[src/rtl/ucie_ctl_pkg.sv]
`default_nettype none
// ============================================================================
//  Module   : ucie_ctl_pkg
//  Purpose  : Shared types and constants for the UCIe controller TX path.
//             - state_e           : serializer state (IDLE / SEND)
//             - RDI_STATE_ACTIVE  : RDI pl_state_sts encoding of Active
//             - WORD_CNT_W        : width of the transmitted-word counter
//             - cnt_width()       : beat counter width for a given ratio
//  Revision : 1.0  initial release
// ============================================================================
package ucie_ctl_pkg;

  typedef enum logic [0:0] {
    IDLE = 1'b0,
    SEND = 1'b1
  } state_e;

  localparam logic [3:0] RDI_STATE_ACTIVE = 4'b0001;
  localparam int         WORD_CNT_W       = 16;

  // A ratio of 1 still needs a 1-bit counter so every vector stays legal.
  function automatic int cnt_width(input int ratio);
    return (ratio > 1) ? $clog2(ratio) : 1;
  endfunction

endpackage
`default_nettype wire

[src/rtl/ucie_ctl_tx_beat_ctr.sv]
`default_nettype none
// ============================================================================
//  Module   : ucie_ctl_tx_beat_ctr
//  Purpose  : Beat index counter for the TX serializer. Counts 0..RATIO-1,
//             wrapping to 0 when incremented on the last beat.
//  Ports    : i_clk    - clock
//             i_rst    - synchronous active-low reset
//             i_inc    - advance one beat
//             i_clear  - force index to 0 (priority over i_inc)
//             o_cnt    - current beat index
//             o_last   - current beat is the last beat of the word
//  Revision : 1.0  initial release
// ============================================================================
module ucie_ctl_tx_beat_ctr
  import ucie_ctl_pkg::*;
#(
  parameter int RATIO = 4,
  parameter int CNT_W = cnt_width(RATIO)
) (
  input  logic             i_clk,
  input  logic             i_rst,
  input  logic             i_inc,
  input  logic             i_clear,
  output logic [CNT_W-1:0] o_cnt,
  output logic             o_last
);

  localparam logic [CNT_W-1:0] LAST_IDX = CNT_W'(RATIO - 1);

  logic [CNT_W-1:0] cnt_q;
  logic [CNT_W-1:0] cnt_d;

  assign o_cnt  = cnt_q;
  assign o_last = (cnt_q == LAST_IDX);

  always_comb begin
    cnt_d = cnt_q;
    if (i_clear) begin
      cnt_d = '0;
    end else if (i_inc) begin
      // Wrapping on the last beat leaves the index at 0 both for a
      // back-to-back reload and for the return to IDLE.
      cnt_d = o_last ? '0 : cnt_q + CNT_W'(1);
    end
  end

  always_ff @(posedge i_clk) begin
    if (!i_rst) begin
      cnt_q <= '0;
    end else begin
      cnt_q <= cnt_d;
    end
  end

endmodule
`default_nettype wire

[src/rtl/ucie_ctl_tx_serializer.sv]
`default_nettype none
// ============================================================================
//  Module   : ucie_ctl_tx_serializer
//  Purpose  : Splits IN_WIDTH words from the TX FIFO into RATIO beats of
//             OUT_WIDTH on the RDI lp_data bus (beat 0 = LSBs). Traffic is
//             gated on RDI Active; losing Active mid-word drops the word and
//             pulses o_abort_err. Counts completed words (16-bit, wrapping).
//  Ports    : i_clk, i_rst (sync active-low)
//             i_rdi_pl_state_sts          - RDI link state
//             i_tx_valid/i_tx_irdy/i_tx_data, o_tx_trdy - upstream word hs
//             o_rdi_lp_valid/o_rdi_lp_irdy/o_rdi_lp_data, i_rdi_pl_trdy
//                                         - RDI beat handshake
//             o_busy        - word in flight
//             o_abort_err   - one-cycle pulse after a dropped word
//             o_tx_word_cnt - completed word count
//  Revision : 1.0  initial release
// ============================================================================
`ifndef TX_WIDTH
`define TX_WIDTH 256
`endif

module ucie_ctl_tx_serializer
  import ucie_ctl_pkg::*;
#(
  parameter int IN_WIDTH  = `TX_WIDTH,
  parameter int OUT_WIDTH = 64,
  parameter int RATIO     = IN_WIDTH / OUT_WIDTH
) (
  input  logic                  i_clk,
  input  logic                  i_rst,
  input  logic [3:0]            i_rdi_pl_state_sts,
  input  logic                  i_tx_valid,
  input  logic                  i_tx_irdy,
  input  logic [IN_WIDTH-1:0]   i_tx_data,
  output logic                  o_tx_trdy,
  output logic                  o_rdi_lp_valid,
  output logic                  o_rdi_lp_irdy,
  output logic [OUT_WIDTH-1:0]  o_rdi_lp_data,
  input  logic                  i_rdi_pl_trdy,
  output logic                  o_busy,
  output logic                  o_abort_err,
  output logic [WORD_CNT_W-1:0] o_tx_word_cnt
);

  localparam int CNT_W = cnt_width(RATIO);

  state_e                state_q,     state_d;
  logic [IN_WIDTH-1:0]   data_q,      data_d;
  logic [WORD_CNT_W-1:0] word_cnt_q,  word_cnt_d;
  logic                  abort_err_q, abort_err_d;

  logic [CNT_W-1:0]      beat_cnt;
  logic                  beat_last;
  logic [OUT_WIDTH-1:0]  beat_data;

  logic active;
  logic busy;
  logic lp_valid;
  logic beat_hs;
  logic word_done;
  logic accept;
  logic abort;
  logic tx_trdy;

  assign active   = (i_rdi_pl_state_sts == RDI_STATE_ACTIVE);
  assign busy     = (state_q == SEND);
  assign lp_valid = busy & active;
  assign beat_hs  = lp_valid & i_rdi_pl_trdy;
  assign word_done = beat_hs & beat_last;
  assign abort    = busy & ~active;

  // Ready in IDLE, or on the final beat when RDI takes it, so the next word
  // loads with no bubble. Held low while reset is asserted so no word can be
  // accepted against a design that is being cleared.
  assign tx_trdy = i_rst & active & (~busy | (beat_last & i_rdi_pl_trdy));
  assign accept  = i_tx_valid & i_tx_irdy & tx_trdy;

  ucie_ctl_tx_beat_ctr #(
    .RATIO (RATIO),
    .CNT_W (CNT_W)
  ) u_beat_ctr (
    .i_clk   (i_clk),
    .i_rst   (i_rst),
    .i_inc   (beat_hs),
    .i_clear (abort | (accept & ~busy)),
    .o_cnt   (beat_cnt),
    .o_last  (beat_last)
  );

  // Beat selection: a plain slice when each word is a single beat, otherwise
  // an indexed mux over the held word.
  if (RATIO == 1) begin : g_ratio_one
    assign beat_data = data_q[OUT_WIDTH-1:0];
  end else begin : g_ratio_multi
    logic [OUT_WIDTH-1:0] beats [RATIO];
    for (genvar i = 0; i < RATIO; i++) begin : g_beat
      assign beats[i] = data_q[i*OUT_WIDTH +: OUT_WIDTH];
    end
    assign beat_data = beats[beat_cnt];
  end

  always_comb begin
    state_d     = state_q;
    data_d      = data_q;
    word_cnt_d  = word_cnt_q;
    abort_err_d = 1'b0;
    case (state_q)
      IDLE: begin
        if (accept) begin
          state_d = SEND;
          data_d  = i_tx_data;
        end
      end
      SEND: begin
        if (abort) begin
          // Link loss wins over a coincident last beat: nothing completes.
          state_d     = IDLE;
          data_d      = '0;
          abort_err_d = 1'b1;
        end else if (word_done) begin
          word_cnt_d = word_cnt_q + WORD_CNT_W'(1);
          if (accept) begin
            data_d = i_tx_data;
          end else begin
            state_d = IDLE;
          end
        end
      end
      default: state_d = IDLE;
    endcase
  end

  always_ff @(posedge i_clk) begin
    if (!i_rst) begin
      state_q     <= IDLE;
      data_q      <= '0;
      word_cnt_q  <= '0;
      abort_err_q <= 1'b0;
    end else begin
      state_q     <= state_d;
      data_q      <= data_d;
      word_cnt_q  <= word_cnt_d;
      abort_err_q <= abort_err_d;
    end
  end

  assign o_tx_trdy      = tx_trdy;
  assign o_rdi_lp_valid = lp_valid;
  assign o_rdi_lp_irdy  = lp_valid;
  assign o_rdi_lp_data  = busy ? beat_data : '0;
  assign o_busy         = busy;
  assign o_abort_err    = abort_err_q;
  assign o_tx_word_cnt  = word_cnt_q;

endmodule
`default_nettype wire

[config.mk]
export PLATFORM = asap7
export DESIGN_NAME = ucie_ctl_tx_serializer
export DESIGN_NICKNAME = d
export VERILOG_FILES = /design/src/rtl/ucie_ctl_pkg.sv /design/src/rtl/ucie_ctl_tx_beat_ctr.sv /design/src/rtl/ucie_ctl_tx_serializer.sv
export SDC_FILE = /design/constraint.sdc
export NUM_CORES = 1
export LEC_CHECK = 0
export BUFFER_PORTS_ARGS = -buffer_cell BUFx3_ASAP7_75t_R
export CAP_MARGIN = 5
export CORE_MARGIN = 1
export CORE_UTILIZATION = 29
export CORNER = WC
export CTS_CLUSTER_DIAMETER = 10
export DETAILED_ROUTE_END_ITERATION = 10
export SLEW_MARGIN = 20
export SYNTH_ARGS = -nofsm -noshare
export SYNTH_HDL_FRONTEND = slang
export SYNTH_SLANG_ARGS = --single-unit
export TNS_END_PERCENT = 20
[constraint.sdc]
# times in ps, capacitances in fF
create_clock -name i_clk -period 475 [get_ports i_clk]
set_input_delay 47.5 -clock i_clk [delete_from_list [all_inputs] [get_ports i_clk]]
set_output_delay 47.5 -clock i_clk [all_outputs]
set_load 2 [all_outputs]
==> results of run 1 <==
-- cells in the final DEF, fill, tap and decap left out, types with 2 or more instances in the layout --
cell type,count
AOI21x1,131
BUFx16f,22
OAI21x1,4
AND4x1,2
AND5x1,9
BUFx24,2
OR3x1,38
INVx1,180
OR5x1,3
BUFx3,340
OR4x1,8
DFFHQNx3,2
AO31x2,3
BUFx5,6
BUFx8,3
DFFHQNx1,273
BUFx4f,11
CKINVDCx8,2
OA211x2,128
NAND2x2,31
OA21x2,421
AND3x1,238
BUFx2,533
NOR2x1,7
INVx3,5
BUFx6f,72
OR2x2,3
AND2x2,10
AO21x1,40
NAND2x1,100
BUFx12f,27
-- cell type report --
cell class                 count  area [sq um]
sequential                   276         80.55
inverter                     183         8.077
timing repair buffer         987         88.38
tap                          256         7.465
clock inverter                10         2.697
multi-input combinational   1179         119.8
clock buffer                  30         8.442
fill                        3515         446.0
-- per-layer routing --
metal	GRT usage, %	wire length (um)
M2	21.83	2791
M6	0	0
M4	2.059	633
M7	0	0
M3	18.82	3464
M5	2.236	254
-- worst max-delay path, stage by stage (launching register included) --
cell and delay, ps:
DFFHQNx3 113, BUFx6f 43, BUFx12f 36, BUFx12f 35
NAND2x1 23, OA211x2 42, OA21x2 34, BUFx6f 26
-- sequential cells by signal (all words and copies together), names as in the netlist --
name	count
data_q	256
o_abort_err	1
o_tx_word_cnt	16
u_beat_ctr.o_cnt	2
o_busy	1
-- cells by family after synthesis --
kind of cell	Yosys count	synth area share, %
DFF	276	36.21
AOI/OAI and AO/OA	728	35.06
and+or+nand+nor	450	17.96
buffers and inverters	381	10.70
xor gates and xnor gates	1	0.07215
-- path summary, 6_finish.rpt --
path                             to  slack [ps]  cells past startpoint
hold / removal           data_q[38]          -2                      5
setup / recovery  o_rdi_lp_data[50]         -65                      7
setup reg to reg         data_q[66]         -34                      9
hold reg to reg    o_tx_word_cnt[4]          93                      1
-- power by group --
| part | switching [mW] | total, mW | internal (mW) |
|---|---|---|---|
| Sequential | 0.00129 | 0.548 | 0.546 |
| Combinational | 0.0471 | 0.135 | 0.0837 |
| Clock | 0.240 | 0.549 | 0.309 |
| Total | 0.288 | 1.23 | 0.939 |
-- what timing repair did --
| item | CTS | global route |
|---|---|---|
| pin swaps | 6 | 44 |
| endpoints found under the hold margin | 260 | 16 |
| gates cloned | 10 | 8 |
| hold buffers | 482 | 28 |
| gates resized for setup | 133 | 77 |
| endpoints found under the setup margin | 68 | 287 |
| setup buffers | 12 | 3 |
==> metrics.cfg, run 1 <==
[outcome]
status = finished, violations left
violations = negative hold slack, negative setup slack

[synthesis]
ys_ff_latch = 276
netlist-cell-type-count = 25
synth_top_cell_by_area = DFFHQNx1
synthFlopType = DFFHQNx1
syn_nets = 2101
synthCells = 1836
yosysMostFrequentCell = OA21x2
synth_seq_area_share_pct = 36.21
syn_avg_cell_area_sq_um = 0.1211
synth-async-reset-ratio_pct = 0
netlist_top_cells_area = DFFHQNx1, OA21x2, AND3x1
yosys.area.top_type_share_pct = 36.21
yosys_warnings = 1
synth_common_cells = OA21x2, DFFHQNx1, AND3x1
syn_area_sq_um = 222.3

[sta]
max_freq_mhz = 1853
period_share_pct = 113.6
finalMaxSlewViolations = 0
final-hold-violation-count = 1
rsz0062_at_grt = true
fin_worst_skew_ps = 12.22
min_period_ps = 539.7
timing.slew.headroom_pct = 32.18
setup_viol_count_final = 142
whs_ps = -1.507
fin_ws_ps = -64.70
setup-tns-final_ps = -4554
tightest_slew_ps = 217.0

[clock_network]
cts_max_path_buffers = 3
clock-sinks = 276
ctsHtreeMaxLevel = 1
cts_tree = built
clk_pin_slew_ps = 21
cts_buffers = 22
insertion_delay_ps = 131
cts-root-buf = BUFx8

[power_and_ir_drop]
power.density_mw_per_mm2 = 3907
p_leak_nw = 5251
power.total_mw = 1.232
ir_drop_uv = 2559

[finish]
num_antenna_cells = 0
fin_util_pct = 41.43
drive_above_1_share_pct = 61.24
fin_area_sq_um = 315.5
layout.cells.non_filler = 2921
nets = 2914
syn2layout_area_growth_pct = 41.91

[floorplanning]
die_h_um = 29.69
rows = 102
die-area_sq_um = 881.2
start_util_pct = 29.19
fp.dieW_um = 29.69
ios = 350
core_sq_um = 761.4

[worst_setup_path]
cp.arrival_ps = 492
required_ps = 428
r2r-start = u_beat_ctr.o_cnt[0]
crit_start = u_beat_ctr.o_cnt[0]
path_class = reg2out
worstSetupEndpointType = primary output
crit_path_start_kind = flip-flop
cp_max_fo = 8

[placed_design]
gp_congestion = 0.5739
dp_slack_ps = 14.48
placed_area_sq_um = 254.3
port-buffer-count = 349
dp_hpwl_um = 4826
dp.cells = 2338

[route]
wl_um = 7143
drt_iter0_drc = 477
drtAntennaViolNets = 0
dr_total_vias = 20830
drtPass1Iterations = 6
drt-wirelength-per-cell_um = 2.445
drc = 0
viasPerCell = 7.130

[global_route]
grt_start_max_net_pins = 68
grt_use_total_pct = 9.250
grt_pass1_wl_um = 10580
first_global_vias = 19150
gr-total-overflow = 0

[hold_path]
hp-class = in2reg
hold_path.startpoint = i_tx_data[38]

[run]
maxCapViolCount = 0

(Power assumes the default switching activity.)
==> run 2, diff against run 1 <==
Settings changed: CORE_UTILIZATION 29 to 32.
==> run 2 against run 1 <==
Effect of this change:
- the flow finishes with violations (negative setup slack)
- sequential cell count unchanged
- clock-buffer cell count down 3
- via count decreased by 2.3%
- die area shrank 8.8%
- sequential share of layout area grew 0.31 points
- fmax hardly changed
- hold slack better by 5.0 ps
- combinational power about the same
- setup slack lost 0.17 ps
- critical path type unchanged
- critical endpoint is now o_rdi_lp_data[62]
- largest cell class unchanged
==> metrics.cfg, run 2 (same netlist as run 1, synthesis figures left out) <==
[worst_setup_path]
cp.arrival_ps = 492  ; about the same
critical_path.most_common_cell = BUFx6f
cp_max_fo = 12  ; +4
path_class = reg2out
cpPeakStageDelay_ps = 116  ; +3 ps
crit_chain = BUFx12f > BUFx16f > BUFx6f > OA211x2 > OA21x2 > BUFx6f
required_ps = 428  ; about the same
slowest_stage = DFFHQNx3
r2r-start = u_beat_ctr.o_cnt[0]
crit_path_start_kind = flip-flop
worstSetupEndpointType = primary output
crit_start = u_beat_ctr.o_cnt[0]

[sta]
period_share_pct = 113.7  ; about the same
final-hold-violation-count = 0  ; -1
fin_worst_skew_ps = 13.35  ; +1.130 ps
setup_viol_count_final = 106  ; -25%
fin_ws_ps = -64.87  ; -0.1692 ps
timing.slew.headroom_pct = 35.84  ; +3.7 points
max_freq_mhz = 1852  ; about the same
rsz0062_at_grt = true
tightest_slew_ps = 205.3  ; -11.70 ps
min_period_ps = 539.9  ; +0.1692 ps
finalMaxSlewViolations = 0  ; unchanged

[clock_network]
clk_pin_slew_ps = 25  ; +4 ps
cts_tree = built
clock-sinks = 276  ; unchanged
cts_buffers = 19  ; -14%
cts_max_path_buffers = 3  ; unchanged
insertion_delay_ps = 128  ; -4 ps
ctsHtreeMaxLevel = 1  ; unchanged
cts-root-buf = BUFx8

[placed_design]
dp_hpwl_um = 4389  ; -9.1%
port-buffer-count = 349  ; unchanged
dp_slack_ps = 23.46  ; +8.984 ps
gp_congestion = 0.5606  ; -2.3%

[route]
viasPerCell = 7.076  ; -0.76%
dr_total_vias = 20360  ; -2.3%
drc = 0  ; unchanged
drtPass1Iterations = 4  ; -2
wl_m4_um = 658  ; +3.9%
wl_um = 6871  ; -3.8%
drt_iter0_drc = 322  ; -32%
m2_length_um = 2642  ; -5.3%
drt-wirelength-per-cell_um = 2.388  ; -2.3%
drtAntennaViolNets = 0  ; unchanged
dr_wl_m3_um = 3322  ; -4.1%

[run]
maxCapViolCount = 0  ; unchanged

[finish]
final_cell_mix = BUFx2, OA21x2, BUFx3
seqCellArea_sq_um = 80.54  ; about the same
layout_commonest_cell = BUFx2
regMostFlops = data_q
fin_util_pct = 45.24  ; +3.8 points
drive_above_1_share_pct = 60.52  ; -0.72 points
nets = 2888  ; -0.89%
largest_reg_flops = 256  ; unchanged
num_antenna_cells = 0  ; unchanged
multi_input_area_sq_um = 119.5  ; -0.29%
syn2layout_area_growth_pct = 40.18
n_fill_cell = 3243  ; -7.7%

[global_route]
grt_start_max_net_pins = 68  ; unchanged
grt_pass1_wl_um = 10190  ; -3.7%
grt_use_total_pct = 9.740  ; +0.49 points
gr-total-overflow = 0  ; unchanged
first_global_vias = 19080  ; -0.41%

[floorplanning]
rows = 97  ; -4.9%
ios = 350  ; unchanged
die_h_um = 28.36  ; -4.5%
die-area_sq_um = 804.1  ; -8.8%
fp.dieW_um = 28.36  ; -4.5%
core_sq_um = 688.7  ; -9.5%
start_util_pct = 32.27  ; +3.1 points

[power_and_ir_drop]
power.total_mw = 1.159  ; -5.9%
power.density_mw_per_mm2 = 3720  ; -4.8%
p_leak_nw = 5239  ; -0.22%
ir_drop_uv = 2484  ; -2.9%

[hold_path]
hp-class = in2reg
hold_path.startpoint = i_tx_data[83]

[outcome]
status = finished, violations left
violations = negative setup slack

[run 2: cell types whose count changed in the layout (fill, tap and decap cells not counted), sizes merged]
cell,before,now
BUF,1017,991
CKINVDC,7,1
INV,186,187
[run 2: final cells by class]
type / count / share of cell area, %
timing repair buffer: 964 / 28.28
clock inverter: 5 / 0.2106
multi-input combinational: 1179 / 38.34
clock buffer: 27 / 2.452
inverter: 183 / 2.592
tap: 243 / 2.274
sequential: 276 / 25.85
[run 2: power by group]
group          switching (mW)  internal (mW)  leakage (nW)
Clock                   0.207          0.271           172
Combinational          0.0456         0.0823          4370
Sequential            0.00127          0.546           693
[run 2: critical path: cells and delay by family (launching register included)]
family	cells	cell delay (ps)
AOI/OAI and AO/OA	2	93
DFF	1	116
buffers and inverters	4	146
[run 2: worst paths after layout]
kind,endpoint,slack [ps],depth (start not counted)
worst max-delay path,o_rdi_lp_data[62],-65,6
worst min-delay path,data_q[83],3,4
worst max register to register,data_q[130],-13,9
worst min register to register,o_tx_word_cnt[4],92,1
[run 2: what timing repair did]
action / in CTS / in global routing
pin swaps: 14 / 60
gates cloned: 10 / 12
endpoints found under the setup margin: 68 / 312
endpoints found under the hold margin: 257 / 50
resized for setup: 117 / 99
hold buffers: 444 / 50
setup buffers: 15 / 3
[run 2: stage by stage]
step                instances  instance area [sq um]  TNS [ps]  hold WS, ps
floorplan                1836                  222.3         0        73.27
finish                   2877                  311.6     -4109        3.486
detailed placement       2311                  252.9         0        91.71
CTS                      2812                  301.0     -4744      0.02098
global route             2877                  311.6     -6554       0.1158
global placement         2311                  252.9         0        88.22
[run 2: routing by layer]
| layer | track usage (%) | share of wire (%) |
|---|---|---|
| M2 | 23.04 | 38 |
| M3 | 19.86 | 48 |
| M4 | 2.360 | 9.6 |
| M5 | 2.045 | 3.6 |
| M6 | 0 | 0 |
| M7 | 0 | 0 |
==> run 3, diff against run 2 <==
Settings changed: CORE_ASPECT_RATIO set to 0.5.
==> run 3 against run 2 <==
Effect of this change:
- the flow still finishes with violations (negative setup slack)
- sequential power about the same
- final cell count shrank 8.5%
- hold slack better by 0.94 ps
- power is 4.3% lower
- via count down 4.3%
- critical path type unchanged
==> metrics.cfg, run 3 (same netlist as run 1, synthesis figures left out) <==
[sta]
tightest_slew_ps = 202.8  ; -2.485 ps
min_period_ps = 532.8  ; -7.083 ps
final-hold-violation-count = 0  ; unchanged
timing.slew.headroom_pct = 36.62  ; +0.78 points
period_share_pct = 112.2  ; -1.5 points
fin_ws_ps = -57.79  ; +7.083 ps
rsz0062_at_grt = true
max_freq_mhz = 1877  ; +1.3%
fin_worst_skew_ps = 8.644  ; -4.701 ps
setup-tns-final_ps = -3722  ; +386.3 ps
finalMaxSlewViolations = 0  ; unchanged
setup_viol_count_final = 172  ; +62%

[worst_setup_path]
cpPeakStageDelay_ps = 113  ; -3 ps
path_buf_inv = 4  ; unchanged
r2r_end = data_q[163]
cp.arrival_ps = 485  ; -7 ps
crit_chain = BUFx6f > BUFx12f > BUFx12f > NAND2x1 > OA211x2 > OA21x2 > BUFx6f
slowest_stage = DFFHQNx3
crit_start = u_beat_ctr.o_cnt[0]
rrSetupSlack_ps = -15  ; -2 ps
path_class = reg2out
crit_path_start_kind = flip-flop
cp-endpoint = o_rdi_lp_data[13]
ff2ff_path_depth = 9  ; unchanged
worstSetupEndpointType = primary output
cp_max_fo = 8  ; -4
required_ps = 428  ; about the same
cp_num_cells = 7  ; +1
crit_family = buffers and inverters
r2r-start = u_beat_ctr.o_cnt[0]

[route]
wl_m4_um = 410  ; -38%
dr_total_vias = 19480  ; -4.3%
viasPerCell = 7.400  ; +4.6%
drt-wirelength-per-cell_um = 2.500  ; +4.7%
drtPass1Iterations = 4  ; unchanged
drc = 0  ; unchanged
wl_um = 6580  ; -4.2%
drt_iter0_drc = 351  ; +9.0%
m2_length_um = 2447  ; -7.4%
dr_wl_m3_um = 3268  ; -1.6%
drtAntennaViolNets = 0  ; unchanged

[finish]
num_antenna_cells = 0  ; unchanged
final_cell_mix = OA21x2, BUFx2, BUFx3
layout.cells.non_filler = 2632  ; -8.5%
largest_reg_flops = 256  ; unchanged
n_fill_cell = 3391  ; +4.6%
nets = 2717  ; -5.9%
syn2layout_area_growth_pct = 33.36
layout_commonest_cell = OA21x2
regMostFlops = data_q
drive_above_1_share_pct = 57.78  ; -2.7 points

[outcome]
violations = negative setup slack
status = finished, violations left

[placed_design]
dp_hpwl_um = 4344  ; -1.0%
port-buffer-count = 349  ; unchanged
dp.cells = 2242  ; -3.0%
gp_congestion = 0.5779  ; +3.1%

[clock_network]
clock-sinks = 276  ; unchanged
cts_buffers = 17  ; -2
cts-root-buf = BUFx8
insertion_delay_ps = 122  ; -6 ps
clk_pin_slew_ps = 25  ; about the same
cts_tree = built
cts_max_path_buffers = 3  ; unchanged
ctsHtreeMaxLevel = 1  ; unchanged

[floorplanning]
fp.dieW_um = 39.27  ; +38%
core_sq_um = 683.1  ; -0.82%
rows = 68  ; -30%
die-area_sq_um = 810.5  ; +0.80%
die_h_um = 20.64  ; -27%
ios = 350  ; unchanged
start_util_pct = 32.54  ; +0.27 points

[power_and_ir_drop]
p_leak_nw = 5077  ; -3.1%
power.density_mw_per_mm2 = 3743  ; +0.63%
ir_drop_uv = 2365  ; -4.8%

[global_route]
first_global_vias = 18000  ; -5.6%
grt_start_max_net_pins = 68  ; unchanged
gr-total-overflow = 0  ; unchanged
grt_use_total_pct = 9.231  ; -0.51 points
grt_pass1_wl_um = 9586  ; -5.9%

[hold_path]
hold_path.startpoint = i_tx_data[112]
hp-class = in2reg

[run]
maxCapViolCount = 0  ; unchanged

[run 3: worst register-to-register path: stages (launching register included)]
cell      delay [ps]
DFFHQNx3         113
BUFx6f            44
BUFx6f            32
NOR2x2            14
AO21x2            39
BUFx3             42
BUFx12f           38
BUFx6f            51
AND3x1            59
OA21x2            37
[run 3: how the worst min path moves through the flow]
stage / cells past startpoint / slack (ps) / to
after global routing: 4 / -0.08 / data_q[65]
final: 4 / 4 / data_q[112]
after detailed placement: 2 / 87 / o_abort_err
after CTS: 4 / 0.06 / data_q[52]
after floorplan: 3 / 73 / data_q[131]
after global placement: 2 / 88 / o_abort_err
[run 3: layer usage]
layer	vias to the layer above	part of all wire, %	track usage [%]
M1	7557	-	-
M2	10480	37	20.14
M3	1047	50	19.58
M4	396	6.2	1.412
M5	0	6.9	3.608
M6	0	0	0
M7	-	0	0
[run 3: area by class of cell]
class | count | area, sq um | area share, %
Inverter | 183 | 8.106 | 2.735
Sequential cell | 276 | 80.54 | 27.17
Tap cell | 171 | 4.986 | 1.682
Clock inverter | 4 | 0.6415 | 0.2164
Timing Repair Buffer | 795 | 75.85 | 25.59
Multi-Input combinational cell | 1179 | 119.5 | 40.33
Clock buffer | 24 | 6.780 | 2.287
[run 3: stage by stage]
step	power (mW)	hold WS, ps	setup slack, ps	util, %	cell area [sq um]
floorplan	0.5952	73.27	83.95	-	222.3
global placement	0.6437	87.79	24.96	36.83	251.6
finish	1.110	4.430	-57.79	43.40	296.4
CTS	1.110	0.05809	-62.41	42.34	289.2
global route	1.134	-0.07924	-69.90	43.40	296.4
detailed placement	0.6436	87.25	20.10	36.83	251.6
[run 3: repair_timing]
action,CTS,global route
setup buffers,13,2
endpoints found under the hold margin,258,40
cloned,10,12
gates resized for setup,144,65
setup endpoints to repair,68,241
pin swaps,37,56
hold buffers,288,40
[run 3: where the power goes]
part           total (mW)  switching, mW  leakage [nW]  internal, mW
Sequential          0.547        0.00127           693         0.545
Combinational       0.114         0.0417          4230        0.0685
Clock               0.448          0.205           155         0.242
